## config.mk

```make
export PLATFORM = asap7
export DESIGN_NAME = pb_pulse_gen
export DESIGN_NICKNAME = d
export VERILOG_FILES = /design/src/rtl/pb_pkg.sv /design/src/rtl/pb_debounce.sv /design/src/rtl/pb_pulse_gen.sv
export SDC_FILE = /design/constraint.sdc
export NUM_CORES = 1
export LEC_CHECK = 0
export BUFFER_PORTS_ARGS = -buffer_cell BUFx2_ASAP7_75t_R
export CAP_MARGIN = 10
export CORE_AREA = 1 1 5.1 5.3
export CORNER = BC
export CTS_BUF_LIST = BUFx4_ASAP7_75t_R BUFx8_ASAP7_75t_R BUFx16f_ASAP7_75t_R
export CTS_CLUSTER_SIZE = 20
export DETAILED_ROUTE_END_ITERATION = 10
export DIE_AREA = 0 0 6.1 6.3
export PLACE_DENSITY_LB_ADDON = 0.2
export SLEW_MARGIN = 20
export SYNTH_ARGS = -nofsm -noshare
export SYNTH_HDL_FRONTEND = slang
export SYNTH_SLANG_ARGS = --single-unit
```

## constraint.sdc

```tcl
# times in ps, capacitances in fF
create_clock -name clk -period 140 [get_ports clk]
set_input_delay 35 -clock clk [delete_from_list [all_inputs] [get_ports clk]]
set_output_delay 35 -clock clk [all_outputs]
set_load 2 [all_outputs]
```

## src/rtl/pb_pkg.sv

```systemverilog
// pb_pkg: shared constants for the pushbutton pulse generator
package pb_pkg;
    localparam int DB_CYCLES_DEFAULT = 4;
    localparam int STAT_L   = 0;
    localparam int STAT_R   = 1;
    localparam int STAT_TIE = 2;
    localparam int STAT_EN  = 3;
endpackage

```

## src/rtl/pb_debounce.sv

```systemverilog
// pb_debounce: 2-flop synchroniser, debounce counter and press-event detect
module pb_debounce #(
    parameter int DB_CYCLES = 4,
    parameter int CNT_W     = $clog2(DB_CYCLES)
) (
    input  logic clk,
    input  logic rst,
    input  logic raw,
    output logic stable,
    output logic evt
);
    logic s1, s2;
    logic [CNT_W-1:0] cnt;
    logic term;
    assign term = cnt == CNT_W'(DB_CYCLES - 1);
    // only a debounced rising level is a press; releases are silent
    assign evt = (s2 != stable) & term & s2;
    always_ff @(posedge clk) begin
        if (rst) begin
            s1     <= 1'b0;
            s2     <= 1'b0;
            stable <= 1'b0;
            cnt    <= '0;
        end else begin
            s1 <= raw;
            s2 <= s1;
            if (s2 == stable) cnt <= '0;
            else if (term) begin
                stable <= s2;
                cnt    <= '0;
            end else cnt <= cnt + CNT_W'(1);
        end
    end
endmodule

```

## src/rtl/pb_pulse_gen.sv

```systemverilog
// pb_pulse_gen: debounced, arbitrated single-cycle step pulses from two pushbuttons
module pb_pulse_gen
    import pb_pkg::*;
#(
    parameter int DB_CYCLES = DB_CYCLES_DEFAULT,
    parameter int CNT_W     = $clog2(DB_CYCLES)
) (
    input  logic       clk,
    input  logic       rst,
    input  logic       pbl_raw,
    input  logic       pbr_raw,
    input  logic       en,
    output logic       pbl,
    output logic       pbr,
    output logic       tie,
    output logic [3:0] status
);
    logic stable_l, stable_r, evt_l, evt_r, tie_sticky;
    pb_debounce #(.DB_CYCLES(DB_CYCLES), .CNT_W(CNT_W)) u_db_l (
        .clk(clk), .rst(rst), .raw(pbl_raw), .stable(stable_l), .evt(evt_l)
    );
    pb_debounce #(.DB_CYCLES(DB_CYCLES), .CNT_W(CNT_W)) u_db_r (
        .clk(clk), .rst(rst), .raw(pbr_raw), .stable(stable_r), .evt(evt_r)
    );
    // simultaneous presses cancel into a tie instead of a step
    always_ff @(posedge clk) begin
        if (rst) begin
            pbl        <= 1'b0;
            pbr        <= 1'b0;
            tie        <= 1'b0;
            tie_sticky <= 1'b0;
        end else begin
            pbl        <= en & evt_l & ~evt_r;
            pbr        <= en & evt_r & ~evt_l;
            tie        <= en & evt_l & evt_r;
            tie_sticky <= tie_sticky | (en & evt_l & evt_r);
        end
    end
    always_comb begin
        status           = '1;
        status[STAT_L]   = ~stable_l;
        status[STAT_R]   = ~stable_r;
        status[STAT_TIE] = ~tie_sticky;
        status[STAT_EN]  = en;
    end
endmodule

```

==> summary.md, run 1 <==
| Metric | Value |
|---|---|
| Worst path arrival time | `94 ps` |
| Cell Rows | `15` |
| Ant diodes | `0` |
| Leak pwr | `6.03 nW` |
| ANT nets after route | `0` |
| Tcrit/Tclk final | `0.918` |
| Simple-Gate Fraction of Synth Area | `0.259` |
| GR Util All Layers | `0.0378` |
| Final Hold Vio Count | `0` |
| Synth top area cells | `DFFHQNx1, XOR2x2, AND3x1` |
| Worst r2r path cells | `3` |
| Vias/cell | `4.75` |
| Hold worst-path end | `u_db_r.s2` |
| Routed length on M2 | `38 um` |
| Share of cells above drive strength 1 | `0.507` |
| Die span in x | `6.10 um` |
| Setup crit start kind | `register` |
| First-pass GRT wire length | `176 um` |
| H-tree depth | `1` |
| Hold path start | `rst` |
| Final clock skew | `1.36 ps` |
| WP data required | `105 ps` |
| Sum of negative setup slack | `0 ps` |
| Seq/Total Area, Yosys | `0.542` |
| Cell variety after synth | `14` |
| Core area | `16.4 um2` |
| M4 WL | `11 um` |
| Post-synthesis adder-cell area fraction | `0` |
| Maximum VDD drop | `10.9 mV` |
| IO buf count | `11` |
| Setup Viol. Count Final | `0` |
| Area growth from synthesis to layout | `30.0%` |
| Syn nets | `56` |
| CTS hold repair buffers | `0` |
| Hpwl dp | `78.9 um` |
| Avg WL per Cell | `1.01 um` |
| Relative slew margins | `0.884` |
| Flop and latch count out of synthesis | `14` |
| I/O pin cnt | `12` |
| CTS resizes | `0` |
| Residual DRC count | `0` |
| Max Root-Sink Buffers | `2` |
| Minimum clock period | `129 ps` |
| Crit path from | `tie` |
| Hold Path Depth | `2` |
| Reg2reg end | `tie_sticky` |
| Worst skew pair latency | `36 ps` |
| Total die area | `38.4 um2` |
| Total grt overflow | `0` |
| Largest net degree at the start of global routing | `11` |
| Worst-Margin Slew | `37.2 ps` |
| First-pass iteration count of the detailed router | `2` |
| Reg clk slew, reported paths | `13 ps` |
| Main combinational cell family by area after synthesis | `simple AND/OR/NAND/NOR gates` |
| Worst Setup End Kind | `primary output` |
| Area fraction in compound gates after synthesis | `0.0484` |
| Most frequent cell after synthesis | `DFFHQNx1` |
| Synthesized area per cell | `0.148 um2` |
| TritonCTS clock tree | `built` |
| M3 wire length | `43 um` |
| Cell taking the most area after synthesis | `DFFHQNx1` |
| DP Cell Count | `91` |
| PwrDens | `30600 nW/um2` |
| Status | `finished, final reports clean` |
| Post-synth top area share | `0.542` |
| Primary FF master, synth | `DFFHQNx1` |
| Most frequent cells after synthesis | `DFFHQNx1, INVx1, AND3x1` |
| Ys async rst share | `0` |
| Post-Synthesis Cells | `51` |
| XOR/XNOR Fraction of Synth Area | `0.0851` |
| Detailed Route WL | `98 um` |
| Max-Cap Viols | `0` |
| Hold Crit Class | `input pin to register` |
| Root Driver | `BUFx4` |
| YS warnings | `1` |
| Fin nets | `73` |
| Crit Reg-Reg Startpoint | `u_db_r.cnt[0]` |
| Initial core utilization | `0.460` |
| Number of global-route vias before repair | `446` |
| Final std cells w/o fill | `97` |
| Crit Path Max Fanout | `1` |
| Register-to-register setup slack | `25 ps` |
| Die span in y | `6.30 um` |
| Num CTS Buffers | `3` |
| GPL Wtd Cong | `0.481` |
| Vias | `461` |
| Post-synthesis cell area | `7.54 um2` |
| Unrepaired setup endpoints after global routing | `false` |
| Critical path type | `register to primary output` |
| FILL cells | `104` |
| Achievable Freq | `7780 MHz` |
| Setup Buffers After CTS | `0` |
| First DRT Iteration DRCs | `4` |
| Fin. max-slew vios | `0` |
| Clock Sinks | `14` |
| Total power | `300 uW` |
how the worst max path moves through the flow:
stage                       to  slack, ps  cells past startpoint
floorplan           tie_sticky         24                      3
global placement    tie_sticky         20                      4
detailed placement  tie_sticky         20                      4
CTS                  status[0]          1                      1
global route               pbr          9                      2
finish                     tie         11                      2
cell type report:
type / instances / area (um2) / area share
clock buffer: 4 / 0.481 / 0.0491
inverter: 9 / 0.423 / 0.0432
multi-input combinational: 27 / 2.96 / 0.302
sequential: 14 / 4.08 / 0.417
tap: 30 / 0.875 / 0.0893
timing repair buffer: 13 / 0.977 / 0.0997
critical path, cell delays in order (launching register included):
cell and delay [ps]:
DFFHQNx1 36, INVx1 6, BUFx2 15
layer usage:
metal | vias to the layer above | global-route usage | share of wire
M1 | 194 | - | -
M2 | 243 | 0.0682 | 0.39
M3 | 15 | 0.0643 | 0.44
M4 | 9 | 0.0321 | 0.11
M5 | 0 | 0.0250 | 0.041
M6 | 0 | 0 | 0
M7 | - | 0 | 0
registers in the layout, indices dropped and copies added (netlist names):
register,count
u_db_r.s2,1
u_db_r.stable,1
pbl,1
pbr,1
u_db_l.s2,1
u_db_r.s1,1
u_db_r.cnt,2
tie_sticky,1
u_db_l.cnt,2
tie,1
u_db_l.s1,1
u_db_l.stable,1
cell usage in the layout (no fill, tap or decap), drive strengths merged:
cell,instances
AND2,3
AND3,9
AO32,1
BUF,17
DFFHQN,14
INV,9
NAND2,2
NOR2,4
OA211,2
OR4,2
XOR2,4
stage by stage:
stage | cell area [um2] | util | hold WS [ps] | setup slack [ps]
after global routing | 9.80 | 0.597 | 6.56 | 8.52
after floorplan | 7.54 | - | 30.2 | 24.1
final | 9.80 | 0.597 | 7.61 | 11.5
after detailed placement | 9.14 | 0.557 | 33.1 | 19.6
after CTS | 9.62 | 0.587 | 7.32 | 0.999
after global placement | 9.14 | 0.557 | 33.0 | 20.0
logic make-up (layout without fill, tap and decap cells):
kind of cell / after synthesis / after routing
XOR/XNOR: 4 / 4
buffers and inverters: 10 / 26
flip-flops: 14 / 14
AND/OR/NAND/NOR: 20 / 20
AO/OA/AOI/OAI: 3 / 3
report_power, final:
group | internal (mW) | total, mW | switching, mW
Sequential | 0.153 | 0.156 | 0.00284
Clock | 0.0831 | 0.131 | 0.0481
Combinational | 0.00701 | 0.0127 | 0.00568
Total | 0.243 | 0.300 | 0.0566
(Power assumes the default switching activity.)
==> run 2: changes to the inputs <==
- clock period: 140 -> 120 ps (I/O delays scaled with it)
==> summary.md, run 2 (synthesis gave the netlist of run 1 again) <==
| Metric | Value |
|---|---|
| GR Util M3 | `0.0716` |
| Total die area | `38.4 um2` |
| Vias/cell | `4.48` |
| Worst skew pair latency | `37 ps` |
| Die span in y | `6.30 um` |
| Final clock skew | `1.52 ps` |
| WP data required | `90 ps` |
| Crit Path Max Fanout | `1` |
| Fin worst setup slack | `-3.36 ps` |
| Largest stage delay on the critical path | `37 ps` |
| Reg clk slew, reported paths | `14 ps` |
| Max Root-Sink Buffers | `2` |
| Number of global-route vias before repair | `456` |
| Maximum VDD drop | `7.05 mV` |
| Achievable Freq | `8110 MHz` |
| Buf+Inv Stages, Crit Path | `2` |
| GPL Wtd Cong | `0.482` |
| Most frequent cells in the layout | `DFFHQNx1, BUFx3, INVx1` |
| Residual DRC count | `0` |
| Fin nets | `75` |
| Sum of negative setup slack | `-15.8 ps` |
| M3 wire length | `48 um` |
| Total power | `352 uW` |
| Hpwl dp | `77.6 um` |
| Worst-Margin Slew | `37.8 ps` |
| Leak pwr | `6.51 nW` |
| Register-to-register setup slack | `4 ps` |
| Critical path type | `register to primary output` |
| Die span in x | `6.10 um` |
| Critical Path, Cell by Cell | `INVx1 > BUFx3` |
| Minimum clock period | `123 ps` |
| PwrDens | `35000 nW/um2` |
| Min Hold Slack | `1.99 ps` |
| Hold Crit Class | `input pin to register` |
| GR Util All Layers | `0.0393` |
| GR peak layer | `M3` |
| First DRT Iteration DRCs | `8` |
| H-tree depth | `1` |
| Fin. max-slew vios | `0` |
| Core area | `16.4 um2` |
| Ant diodes | `0` |
| Commonest non-fill, non-tap cell in the layout | `DFFHQNx1` |
| Setup slack at placement | `0.00488 ps` |
| Unrepaired setup endpoints after global routing | `true` |
| Final Hold Vio Count | `0` |
| M4 Use GR | `0.0218` |
| Largest regs | `u_db_l.cnt x2, u_db_r.cnt x2` |
| Setup Viol. Count Final | `6` |
| ANT nets after route | `0` |
| M4 WL | `6 um` |
| First-pass GRT wire length | `177 um` |
| Initial core utilization | `0.460` |
| Max-Cap Viols | `0` |
| First-pass iteration count of the detailed router | `2` |
| Fin area | `10.1 um2` |
| Cell Rows | `15` |
| Share of cells above drive strength 1 | `0.522` |
| Num CTS Buffers | `3` |
| Worst Setup End Kind | `primary output` |
| Routed length on M2 | `39 um` |
| Slowest cell on crit path | `DFFHQNx1` |
| Area growth from synthesis to layout | `33.5%` |
| Root Driver | `BUFx4` |
| Avg WL per Cell | `1.01 um` |
| I/O pin cnt | `12` |
| Vias | `444` |
| Clock Sinks | `14` |
| Worst path arrival time | `93 ps` |
| Cell Area, Placed | `9.23 um2` |
| IO buf count | `11` |
| Relative slew margins | `0.882` |
| Detailed Route WL | `100 um` |
| Largest net degree at the start of global routing | `9` |
| Setup crit start kind | `register` |
| Failing checks | `setup timing` |
| TritonCTS clock tree | `built` |
| Cell family with most CP delay | `flip-flops` |
| M2 Use GR | `0.0692` |
| Tcrit/Tclk final | `1.03` |
| Total grt overflow | `0` |
| Status | `finished with violations` |
## run 2: stage by stage
step,utilization,cells
floorplan,-,51
global placement,0.563,92
detailed placement,0.563,92
CTS,0.613,99
global route,0.613,99
finish,0.613,99
## run 2: power breakdown
| part | switching, mW | internal (mW) | leakage (nW) |
|---|---|---|---|
| combinational | 0.00673 | 0.00899 | 3.84 |
| clock | 0.0576 | 0.0969 | 0.381 |
| sequential | 0.00330 | 0.179 | 2.29 |
| total | 0.0676 | 0.285 | 6.51 |
## run 2: path summary, 6_finish.rpt
path,startpoint,end,cells past startpoint
worst max-delay path,pbr,pbr,2
worst min-delay path,rst,u_db_r.s2,2
worst min register to register,u_db_r.s1,u_db_r.s2,1
worst max register to register,u_db_l.cnt[0],tie_sticky,3
## run 2: metal layers
| metal | up-vias | part of all wire |
|---|---|---|
| M7 | - | 0 |
| M6 | 0 | 0 |
| M5 | 0 | 0.060 |
| M4 | 9 | 0.060 |
| M3 | 17 | 0.48 |
| M2 | 220 | 0.39 |
| M1 | 198 | - |
## run 2: repair_timing
action,in CTS,in global routing
setup endpoints to repair,6,6
setup buffers,3,0
hold buffers,0,0
gates resized for setup,6,0
## run 2: final cells by class
cell class	instances	area, um2
repair buffers	15	1.24
fillers	91	6.34
multi-input cells	27	2.96
clock buffers	4	0.481
inverters	9	0.423
well taps	30	0.875
flip-flops and latches	14	4.08
==> run 3: changes to the inputs <==
- CORE_AREA: 1 1 5.1 5.3 -> 2 2 6.1 6.3
- DIE_AREA: 0 0 6.1 6.3 -> 0 0 8.1 8.3
==> summary.md, run 3 (synthesis gave the netlist of run 1 again) <==
| Metric | Value |
|---|---|
| Status | `finished with violations` |
| Failing checks | `setup timing` |
| Most frequent cells in the layout | `DFFHQNx1, BUFx3, INVx1` |
| Die span in y | `8.30 um` |
| Core area | `16.2 um2` |
| Largest net degree at the start of global routing | `9` |
| Cell Rows | `15` |
| Total die area | `67.2 um2` |
| TritonCTS clock tree | `built` |
| Hpwl dp | `90.1 um` |
| Num CTS Buffers | `3` |
| Die span in x | `8.10 um` |
| Minimum clock period | `122 ps` |
| Reg power frac | `0.586` |
| Max-Cap Viols | `0` |
| Commonest non-fill, non-tap cell in the layout | `DFFHQNx1` |
| Highest routed layer | `M5` |
| IO buf count | `11` |
| GPL Wtd Cong | `0.494` |
| Worst path arrival time | `92 ps` |
| Hold Crit Class | `input pin to register` |
| GR Util All Layers | `0.0232` |
| Fin worst setup slack | `-2.13 ps` |
| Fin. max-slew vios | `0` |
| Sw frac | `0.200` |
| Worst r2r path cells | `3` |
| Largest regs | `u_db_l.cnt x2, u_db_r.cnt x2` |
| I/O pin cnt | `12` |
| CTS hold repair buffers | `0` |
| Crit Path Max Fanout | `1` |
| Crit Reg-Reg Startpoint | `u_db_r.cnt[0]` |
| Ant diodes | `0` |
| Hold Path Depth | `2` |
| M3 wire length | `47 um` |
| Sum of negative setup slack | `-10.5 ps` |
| Worst-Margin Slew | `37.5 ps` |
| FILL cells | `93` |
| Critical Path, Cell by Cell | `INVx1 > BUFx3` |
| Slowest cell on crit path | `DFFHQNx1` |
| WP data required | `90 ps` |
| Vias/cell | `4.61` |
| Max Root-Sink Buffers | `2` |
| Routed length on M2 | `42 um` |
| H-tree depth | `1` |
| Number of global-route vias before repair | `474` |
| Share of cells above drive strength 1 | `0.515` |
| Residual DRC count | `0` |
| Avg WL per Cell | `1.09 um` |
| Setup Viol. Count Final | `6` |
| Leak pwr | `6.32 nW` |
| Setup crit start kind | `register` |
| Hold worst-path end | `u_db_r.s2` |
| Register-to-register setup slack | `6 ps` |
| Largest stage delay on the critical path | `36 ps` |
| ANT nets after route | `0` |
| Total grt overflow | `0` |
| First DRT Iteration DRCs | `0` |
| Buf+Inv Stages, Crit Path | `2` |
| Clock Sinks | `14` |
| Area growth from synthesis to layout | `31.1%` |
| First-pass iteration count of the detailed router | `1` |
| Fin nets | `75` |
| Achievable Freq | `8190 MHz` |
| Comb pwr share | `0.054` |
| Reg2reg end | `tie_sticky` |
| Sw Pwr | `62.2 uW` |
| PwrDens | `31400 nW/um2` |
| Hold path start | `rst` |
| Worst Setup End Kind | `primary output` |
| Reg clk slew, reported paths | `12 ps` |
| Maximum VDD drop | `6.97 mV` |
| Initial core utilization | `0.466` |
| Unrepaired setup endpoints after global routing | `true` |
| Detailed Route WL | `107 um` |
| First-pass GRT wire length | `190 um` |
| Setup slack at placement | `0.875 ps` |
| Final Hold Vio Count | `0` |
| Clock share of power | `0.360` |
| Critical path type | `register to primary output` |
| M4 WL | `11 um` |
| Tcrit/Tclk final | `1.02` |
| Relative slew margins | `0.883` |
| Cell family with most CP delay | `flip-flops` |
| Worst skew pair latency | `36 ps` |
| Root Driver | `BUFx4` |
| Final clock skew | `1.06 ps` |
| Internal power | `248 uW` |
| Vias | `452` |
## run 3: what timing repair did
| item | CTS | global route |
|---|---|---|
| resized for setup | 6 | 0 |
| setup endpoints to repair | 6 | 6 |
| setup buffers | 2 | 0 |
## run 3: metrics by stage
stage / instance area, um2 / utilization / hold WS (ps) / total power, mW / std cells
CTS: 9.89 / 0.611 / 3.06 / 0.312 / 98
finish: 9.89 / 0.611 / 3.20 / 0.310 / 98
floorplan: 7.54 / - / 25.2 / 0.197 / 51
detailed placement: 9.32 / 0.576 / 33.2 / 0.204 / 93
global route: 9.89 / 0.611 / 2.34 / 0.319 / 98
global placement: 9.32 / 0.576 / 32.9 / 0.204 / 93
## run 3: final cells by class
type                       count  area, um2  area share
clock buffer                   3      0.306      0.0310
inverter                       9      0.423      0.0428
multi-input combinational     27       2.96       0.299
sequential                    14       4.08       0.413
tap                           30      0.875      0.0885
timing repair buffer          15       1.24       0.125
## run 3: layer usage
layer / track usage / vias up
M7: 0 / -
M6: 0 / 0
M5: 0.0149 / 0
M4: 0.0186 / 9
M3: 0.0427 / 17
M2: 0.0389 / 229
M1: - / 197
## run 3: how the worst max path moves through the flow
stage                  start         end  slack, ps  cells after the start
2_1_floorplan  u_db_l.cnt[0]  tie_sticky          4                      3
3_3_place_gp   u_db_l.cnt[0]  tie_sticky          1                      3
3_5_place_dp   u_db_l.cnt[0]  tie_sticky        0.9                      3
4_1_cts                  pbl         pbl         -3                      2
5_1_grt                  pbl         pbl         -6                      2
6_report                 pbl         pbl         -2                      2
## run 3: power groups by stage
stage	clock network [mW]	registers [mW]	logic, mW
5_1_grt	0.120	0.182	0.0173
2_1_floorplan	0	0.187	0.0101
6_report	0.112	0.182	0.0167
3_5_place_dp	0	0.187	0.0168
3_3_place_gp	0	0.187	0.0167
4_1_cts	0.113	0.182	0.0168
